$ cat src/rtl/rotate_left_seq_if.sv
// rotate_left_seq_if
// Request/response bundle for rotate_left_seq.
//   in_valid  / in_ready  : request channel carrying in_data and in_amt
//   out_valid / out_ready : response channel carrying out_data
// Handshake: a word moves on a rising clk edge where valid and ready are
// both high. A source holds valid and its payload until that edge. Ready
// may be high without valid. Neither ready nor valid is derived
// combinationally from the other side of the same channel.
// Modports:
//   master : upstream/downstream side (drives in_*, out_ready)
//   slave  : the rotator itself (drives in_ready, out_valid, out_data)
interface rotate_left_seq_if #(
  parameter int WIDTH = 4,
  parameter int SW    = 2
);
  logic             in_valid;
  logic             in_ready;
  logic [WIDTH-1:0] in_data;
  logic [SW-1:0]    in_amt;
  logic             out_valid;
  logic             out_ready;
  logic [WIDTH-1:0] out_data;

  modport master (
    output in_valid, in_data, in_amt, out_ready,
    input  in_ready, out_valid, out_data
  );

  modport slave (
    input  in_valid, in_data, in_amt, out_ready,
    output in_ready, out_valid, out_data
  );
endinterface

$ cat src/rtl/rotate_left_seq.sv
// rotate_left_seq
// Sequential rotate-left: a word is latched on accept and rotated left by
// one bit per clock until the requested amount has been applied, then the
// result is offered on the response channel until it is taken.
// Ports:
//   clk      : clock, all state changes on the rising edge
//   rst_n    : asynchronous active-low reset
//   bus      : rotate_left_seq_if.slave (request and response channels)
//   busy     : high whenever the FSM is not in IDLE
//   state_o  : current FSM state (0 IDLE, 1 ROT, 2 DONE) for observation
// Timing: a request accepted with amount N presents out_valid in the cycle
// ending at the (N+1)-th rising edge after the accepting edge.
module rotate_left_seq #(
  parameter int WIDTH = 4,
  parameter int SW    = 2
) (
  input  logic               clk,
  input  logic               rst_n,
  rotate_left_seq_if.slave   bus,
  output logic               busy,
  output logic [1:0]         state_o
);

  typedef enum logic [1:0] {
    IDLE = 2'd0,
    ROT  = 2'd1,
    DONE = 2'd2
  } state_t;

  state_t           state_q;
  logic [WIDTH-1:0] work_q;
  logic [SW-1:0]    count_q;
  logic             in_ready_q;
  logic             out_valid_q;
  logic             busy_q;

  // All handshake outputs are registered alongside the state so that
  // in_ready never depends on in_valid and out_valid never on out_ready.
  always_ff @(posedge clk or negedge rst_n) begin
    if (!rst_n) begin
      state_q     <= IDLE;
      work_q      <= '0;
      count_q     <= '0;
      in_ready_q  <= 1'b1;
      out_valid_q <= 1'b0;
      busy_q      <= 1'b0;
    end else begin
      case (state_q)
        IDLE: begin
          if (bus.in_valid && in_ready_q) begin
            work_q     <= bus.in_data;
            count_q    <= bus.in_amt;
            in_ready_q <= 1'b0;
            busy_q     <= 1'b1;
            if (bus.in_amt == '0) begin
              state_q     <= DONE;
              out_valid_q <= 1'b1;
            end else begin
              state_q <= ROT;
            end
          end
        end

        ROT: begin
          work_q  <= {work_q[WIDTH-2:0], work_q[WIDTH-1]};
          count_q <= count_q - 1'b1;
          // This edge performs the last rotate step, so the counter lands
          // on zero together with the move to DONE and never goes below.
          if (count_q == SW'(1)) begin
            state_q     <= DONE;
            out_valid_q <= 1'b1;
          end
        end

        DONE: begin
          // Result held unchanged until the downstream takes it.
          if (bus.out_ready) begin
            state_q     <= IDLE;
            out_valid_q <= 1'b0;
            in_ready_q  <= 1'b1;
            busy_q      <= 1'b0;
          end
        end

        default: begin
          state_q     <= IDLE;
          count_q     <= '0;
          in_ready_q  <= 1'b1;
          out_valid_q <= 1'b0;
          busy_q      <= 1'b0;
        end
      endcase
    end
  end

  assign bus.in_ready  = in_ready_q;
  assign bus.out_valid = out_valid_q;
  assign bus.out_data  = work_q;
  assign busy          = busy_q;
  assign state_o       = state_q;

endmodule

$ cat src/flat_wrapper.sv
// flat-port wrapper written by rule: the top's interface ports become plain ports
module rotate_left_seq_flat 
#(
  parameter int WIDTH = 4,
  parameter int SW    = 2
)
  (clk, rst_n, busy, state_o, bus_in_valid, bus_in_data, bus_in_amt, bus_out_ready, bus_in_ready, bus_out_valid, bus_out_data);
  rotate_left_seq_if #(.WIDTH(WIDTH), .SW(SW)) bus_i ();
  input  logic clk;
  input  logic rst_n;
  output logic busy;
  output logic [1:0] state_o;
  input wire logic [$bits(bus_i.in_valid)-1:0] bus_in_valid;
  input wire logic [$bits(bus_i.in_data)-1:0] bus_in_data;
  input wire logic [$bits(bus_i.in_amt)-1:0] bus_in_amt;
  input wire logic [$bits(bus_i.out_ready)-1:0] bus_out_ready;
  output wire logic [$bits(bus_i.in_ready)-1:0] bus_in_ready;
  output wire logic [$bits(bus_i.out_valid)-1:0] bus_out_valid;
  output wire logic [$bits(bus_i.out_data)-1:0] bus_out_data;
  assign bus_i.in_valid = bus_in_valid;
  assign bus_i.in_data = bus_in_data;
  assign bus_i.in_amt = bus_in_amt;
  assign bus_i.out_ready = bus_out_ready;
  assign bus_in_ready = bus_i.in_ready;
  assign bus_out_valid = bus_i.out_valid;
  assign bus_out_data = bus_i.out_data;
  rotate_left_seq #(.WIDTH(WIDTH), .SW(SW)) u_core (.clk(clk), .rst_n(rst_n), .bus(bus_i), .busy(busy), .state_o(state_o));
endmodule
$ cat config.mk
export PLATFORM = asap7
export DESIGN_NAME = rotate_left_seq_flat
export DESIGN_NICKNAME = d
export VERILOG_FILES = /design/src/rtl/rotate_left_seq_if.sv /design/src/rtl/rotate_left_seq.sv /design/src/flat_wrapper.sv
export SDC_FILE = /design/constraint.sdc
export NUM_CORES = 1
export LEC_CHECK = 0
export ABC_AREA = 1
export BUFFER_PORTS_ARGS = -buffer_cell BUFx2_ASAP7_75t_R
export CORE_ASPECT_RATIO = 1.2
export CORE_MARGIN = 1
export CORE_UTILIZATION = 48
export CORNER = BC
export CTS_CLUSTER_SIZE = 10
export DETAILED_ROUTE_END_ITERATION = 8
export PLACE_DENSITY_LB_ADDON = 0.3
export SLEW_MARGIN = 10
export SYNTH_ARGS = -nofsm -noshare
export SYNTH_HDL_FRONTEND = slang
export SYNTH_SLANG_ARGS = --single-unit
$ cat constraint.sdc
# times in ps, capacitances in fF
create_clock -name clk -period 145 [get_ports clk]
set_input_delay 14.5 -clock clk [delete_from_list [all_inputs] [get_ports clk]]
set_output_delay 14.5 -clock clk [all_outputs]
set_load 0.5 [all_outputs]
==> impl_results.md, run 1 <==
* Kind of critical path: register to register
* Syn Inst Count at 80
* DRT iter0 DRCs at 16
* Vias after detailed routing at 794
* Worst vdd ir at 0.0201 V
* Remaining antenna violation count at 0
* H-tree lvl count at 1
* Total CTS buffers at 3
* Wire per inst at 1.19 um
* Multi-input logic area at 5.77 um^2
* Worst Path Required at 162 ps
* Synth warn at 1
* Maximum clock frequency at 6970 MHz
* CTS root buf: BUFx2
* Vias in the first global route at 785
* GRT Overall Usage at 5.52%
* Switch share at 44.9%
* Clk Latency, worst-skew pair at roughly 30 ps
* FF/Latch Area at 4.17 um^2
* CTS tree: built
* First-pass GRT wire length at 326 um
* Drt pass-1 iters at 2
* Starting Density at between 50% and 60%
* Setup TNS at 0 ps
* Drt via density at 4.81
* Routability-driven placement congestion ratio at just under 0.5
* Num rows at 19
* Fill count at 135
* Critical Path End Type: register
* Sequential cell area fraction in the yosys report at 36.4%
* Avg Cell Area, Syn at 0.143 um^2
* Post-Layout Cell Count at 165
* Final hold viol count at 0
* Sink Count at 11
* P_sw at approximately 460 uW
* Max Cap Viol at 0
* Sequential cell fraction of total power at 23.5%
* Fraction of layout cells with a size suffix above 1 at 41.7%
* Max-slew headroom at roughly nine tenths
* Antenna cells at 0
* Die height at around 7.4 um
* Fin crit share at 98.9%
* RSZ-0062 raised after global routing: yes
* Int Power at 570 uW
* Post-Syn Area at around 11 um^2
* Core area at 22.7 um^2
* Worst Hold Class: primary input to register
* Worst Tran Pin Value at 38.2 ps
* Pin count of the biggest net entering global routing at 12
* Top Ports at 19
* Area delta synth->final at 37.0%
* Number of distinct library cells after synthesis at 21
* Comb power frac at approximately 69%
* Crit-path max FO at 4
* Post-route DRC violation count at 0
* Setup Skew at 1.63 ps
* Gr ovfl total at 0
* Outcome: completed
* DRT Wirelength at between 150 and 200 um
* Max Transition Viols Final at 0
* Dpl hpwl at 156 um
* Finish-stage setup viols at 0
* Total die area at 47.5 um^2
* Leakage at 7.85 nW
* Port Buffers at 18
* Worst Path Arrival at 160 ps
* Startpoint types: register
* Worst-path clk slew at 15 ps
* Synth Register Bits at 11
* CTS max path bufs at 2
* Post-Place Cells at 152
* Chip Width at 6.46 um
* Post-layout min period at 143 ps
* Post-layout nets at 138
* Clk pwr share at 7.3%
* P per Cell Area at roughly 66000 mW/mm^2
==> worst max-delay path, cell delays in order (launching register included) <==
cell	delay, ps
DFFASRHQNx1	47
BUFx6f	21
NAND2x2	12
NOR2x1	11
NOR2x1	12
NAND2x2	13
AND2x4	14
==> logic make-up after synthesis <==
logic type / count (synthesis) / share of synthesized area (%)
other cells: 1 / 0.382
compound gates: 20 / 19.7
buf+inv: 18 / 13.6
flops: 11 / 36.4
simple gates: 30 / 29.9
==> path summary, 6_finish.rpt <==
path	startpoint	to	slack, ps	cells after the start
setup reg to reg	u_core.state_o[1]	u_core.state_o[0]	2	6
max in group asynchronous	rst_n	u_core.bus.in_ready	114	3
hold reg to reg	u_core.busy	u_core.busy	39	1
min in group asynchronous	rst_n	u_core.state_o[1]	8	3
setup / recovery	u_core.state_o[1]	u_core.state_o[0]	2	6
hold / removal	bus_out_ready	u_core.bus.out_valid	7	3
==> sequential cells by signal, summed over array words and instances (netlist names) <==
signal / flops
u_core.bus.out_data: 4
u_core.state_o: 2
u_core.bus.in_ready: 1
u_core.count_q: 2
u_core.busy: 1
u_core.bus.out_valid: 1
==> power by group through the flow <==
| stage | Clock, mW | Combinational, mW | Sequential (mW) |
|---|---|---|---|
| 2_1_floorplan | 0 | 0.540 | 0.250 |
| 3_3_place_gp | 0 | 0.653 | 0.246 |
| 3_5_place_dp | 0 | 0.658 | 0.247 |
| 4_1_cts | 0.0764 | 0.670 | 0.244 |
| 5_1_grt | 0.0808 | 0.747 | 0.247 |
| 6_report | 0.0751 | 0.716 | 0.243 |
==> metrics by stage <==
step	setup slack (ps)	util, %	hold WS, ps	area, um^2	power, mW
after floorplan	3.16	-	-11.3	11.9	0.790
after global placement	4.59	64.3	19.3	14.6	0.899
after detailed placement	2.30	64.3	19.3	14.6	0.905
after CTS	-0.157	66.9	6.93	15.2	0.990
after global routing	-3.39	69.1	6.26	15.7	1.07
final	1.53	69.1	7.11	15.7	1.03
==> cells in the mapped netlist <==
master | count | area [um^2]
AND2x4 | 1 | 0.146
AND3x1 | 1 | 0.0875
AO21x1 | 5 | 0.437
AOI211x1 | 1 | 0.175
AOI21x1 | 5 | 0.583
AOI22x1 | 1 | 0.146
BUFx12f | 2 | 0.525
BUFx6f | 1 | 0.146
DFFASRHQNx1 | 11 | 4.17
INVx1 | 12 | 0.525
INVx3 | 1 | 0.0729
INVx8 | 2 | 0.292
NAND2x1 | 6 | 0.525
NAND2x2 | 4 | 0.583
NOR2x1 | 12 | 1.05
NOR2x2 | 4 | 0.583
NOR3x1 | 1 | 0.160
NOR3x2 | 1 | 0.292
OA21x2 | 1 | 0.102
OAI21x1 | 7 | 0.816
TIEHIx1 | 1 | 0.0437
==> layer usage <==
layer  part of all wire (%)  routed length (um)  up-vias  GRT usage (%)
M7                        0                   0        -              0
M6                        0                   0        0              0
M5                      3.6                   7        0           2.52
M4                      6.1                  12       15           2.13
M3                       53                 103       29           11.6
M2                       37                  73      422           10.7
M1                        -                   -      328              -
==> cells in the final DEF (no fill, tap or decap), drive strengths merged <==
| cell type | n |
|---|---|
| AND3 | 1 |
| NOR3 | 2 |
| NAND2 | 10 |
| NOR2 | 17 |
| AOI21 | 5 |
| AOI211 | 1 |
| DFFASRHQN | 11 |
| AND2 | 1 |
| BUF | 39 |
| OA21 | 1 |
| AO21 | 5 |
| TIEHI | 11 |
| OAI21 | 7 |
| INV | 15 |
| AOI22 | 1 |
==> final cells by class <==
type / count / share of cell area [%]
Clock buffer: 4 / 1.86
Inverter: 15 / 5.66
Multi-Input combinational cell: 51 / 36.8
Sequential cell: 11 / 26.6
Tap cell: 38 / 7.06
Tie cell: 11 / 3.06
Timing Repair Buffer: 35 / 19.0
==> what timing repair did <==
item                       4_1_cts  5_1_grt
hold endpoints to repair        12        0
setup endpoints to repair        3        9
hold buffers                     3        0
pin swaps                        1        3
setup buffers                    1        4
resized for setup                0        0
gates cloned                     0        1
Note: power is estimated with default switching activity, not from simulation.
==> run 2, diff against run 1 <==
PLACE_DENSITY_LB_ADDON = 0.05   (was 0.3)
==> impl_results.md, run 2 (synthesis gave the netlist of run 1 again) <==
* Leakage at roughly 7.6 nW
* Fin crit share at 99.4%
* Max Cap Viol at 0
* Pin count of the biggest net entering global routing at 12
* Crit-path max FO at 4
* Port Buffers at 18
* Top Ports at 19
* Kind of critical path: register to register
* Cell Area, Placed at ~14 um^2
* Worst-path clk slew at 16 ps
* Starting Density at between 50 and 60%
* Fraction of layout cells with a size suffix above 1 at 40.8%
* Layer with the highest usage: M3
* P per Cell Area at roughly 66000 mW/mm^2
* Maximum clock frequency at about 7000 MHz
* Critical Path End Type: register
* CTS resizes at 0
* Remaining antenna violation count at 0
* Finish-stage setup viols at 0
* Drt pass-1 iters at 2
* Setup TNS at 0 ps
* Largest register FFs at 4
* CTS root buf: BUFx2
* Power Total at 1.01 mW
* Most common cell after layout, fill and taps aside: BUFx2
* Worst Path Buf+Inv at 1
* Multi-input logic area at approximately 5.8 um^2
* Vias in the first global route at just under 800
* WHS at 6.29 ps
* Largest stage delay, worst path at 46 ps
* Wire per inst at 1.17 um
* Setup Skew at around 1.8 ps
* Antenna cells at 0
* Num rows at 19
* First-pass GRT wire length at between 300 and 400 um
* Gr ovfl total at 0
* Worst Path Required at 162 ps
* Post-route DRC violation count at 0
* DRT Wirelength at ~190 um
* Worst vdd ir at 0.0176 V
* Drt via density at between 4 and 5
* RSZ-0062 raised after global routing: yes
* Dpl hpwl at 149 um
* Total die area at 47.5 um^2
* Design area at around 15 um^2
* Total CTS buffers at 3
* Startpoint types: register
* FF/Latch Area at 4.17 um^2
* CTS max path bufs at 2
* CTS tree: built
* Flop-to-flop setup slack at between 0.9 and 1 ps
* Post-layout min period at around 140 ps
* Max Transition Viols Final at 0
* Cell Chain, Critical Path: BUFx6f > NAND2x2 > NOR2x2 > NOR2x2 > NAND2x2 > AND2x4
* Post-layout nets at 136
* Vias after detailed routing at 778
* Outcome: completed
* GRT Overall Usage at approximately 5.7%
* Max-slew headroom at 87.6%
* Die height at 7.35 um
* H-tree lvl count at 1
* Area delta synth->final at 35.0%
* Commonest non-fill, non-tap cells in the layout: 25 x BUFx2, 13 x NOR2x1, 12 x INVx1
* Chip Width at 6.46 um
* Worst Tran Pin Value at 39.6 ps
* Final hold viol count at 0
* Clk Latency, worst-skew pair at 30 ps
* Final Core Density at 68.1%
* Worst Hold Class: primary input to asynchronous set/reset pin
* DRT iter0 DRCs at 2
* Core area at 22.7 um^2
* M3 Usage GRT at 11.8%
* Sink Count at 11
* Fill count at 145
* Top Family by Delay on Critical Path: simple AND/OR/NAND/NOR gates
* Worst Path Arrival at 161 ps
* Routability-driven placement congestion ratio at 0.491
* Critical Path Slowest Stage Cell: DFFASRHQNx1
* M4 Usage GRT at ~2.2%
* Grt M2 use at 10.6%
[run 2: cell count changes in the layout (fill, tap and decap cells not counted), sizes merged]
cell,delta
BUF,-2
[run 2: power breakdown]
| group | leakage, nW | total [mW] | internal [mW] | switching, mW |
|---|---|---|---|---|
| Combinational | 6.14 | 0.696 | 0.314 | 0.382 |
| Clock | 0.174 | 0.0753 | 0.0366 | 0.0388 |
| Sequential | 1.29 | 0.243 | 0.203 | 0.0395 |
| Total | 7.61 | 1.01 | 0.554 | 0.460 |
[run 2: timing repair]
action | 4_1_cts | 5_1_grt
setup endpoints to repair | 3 | 4
pin swaps | 0 | 5
hold endpoints to repair | 12 | 0
hold buffers | 3 | 0
setup buffers | 1 | 4
gates cloned | 1 | 0
[run 2: metal layers]
layer / vias up / routed length (um)
M7: - / 0
M6: 0 / 0
M5: 0 / 11
M4: 11 / 15
M3: 30 / 97
M2: 413 / 67
M1: 324 / -
[run 2: stage by stage]
step / cells / setup WS, ps
CTS: 159 / 0.337
global route: 163 / -2.31
finish: 163 / 0.932
global placement: 150 / 2.52
floorplan: 90 / 3.16
detailed placement: 150 / 0.334
[run 2: worst register-to-register path, delay by kind of cell (launching register included)]
family	cells	stage delay [ps]
buffers and inverters	1	21
flip-flops	1	46
AND/OR/NAND/NOR	5	65
[run 2: area by class of cell]
type                       instances  share of cell area (%)
multi-input combinational         51                    37.3
sequential                        11                    27.0
timing repair buffer              33                    17.8
tap                               38                    7.16
inverter                          15                    5.75
tie                               11                    3.11
clock buffer                       4                    1.89
[run 2: worst paths after layout]
kind / startpoint / endpoint / depth (start not counted)
max: u_core.state_o[1] / u_core.state_o[0] / 6
min: rst_n / u_core.busy / 3
max reg2reg: u_core.state_o[1] / u_core.state_o[0] / 6
min reg2reg: u_core.busy / u_core.busy / 1
max in group asynchronous: rst_n / u_core.bus.in_ready / 3
min in group clk: bus_out_ready / u_core.bus.out_valid / 3
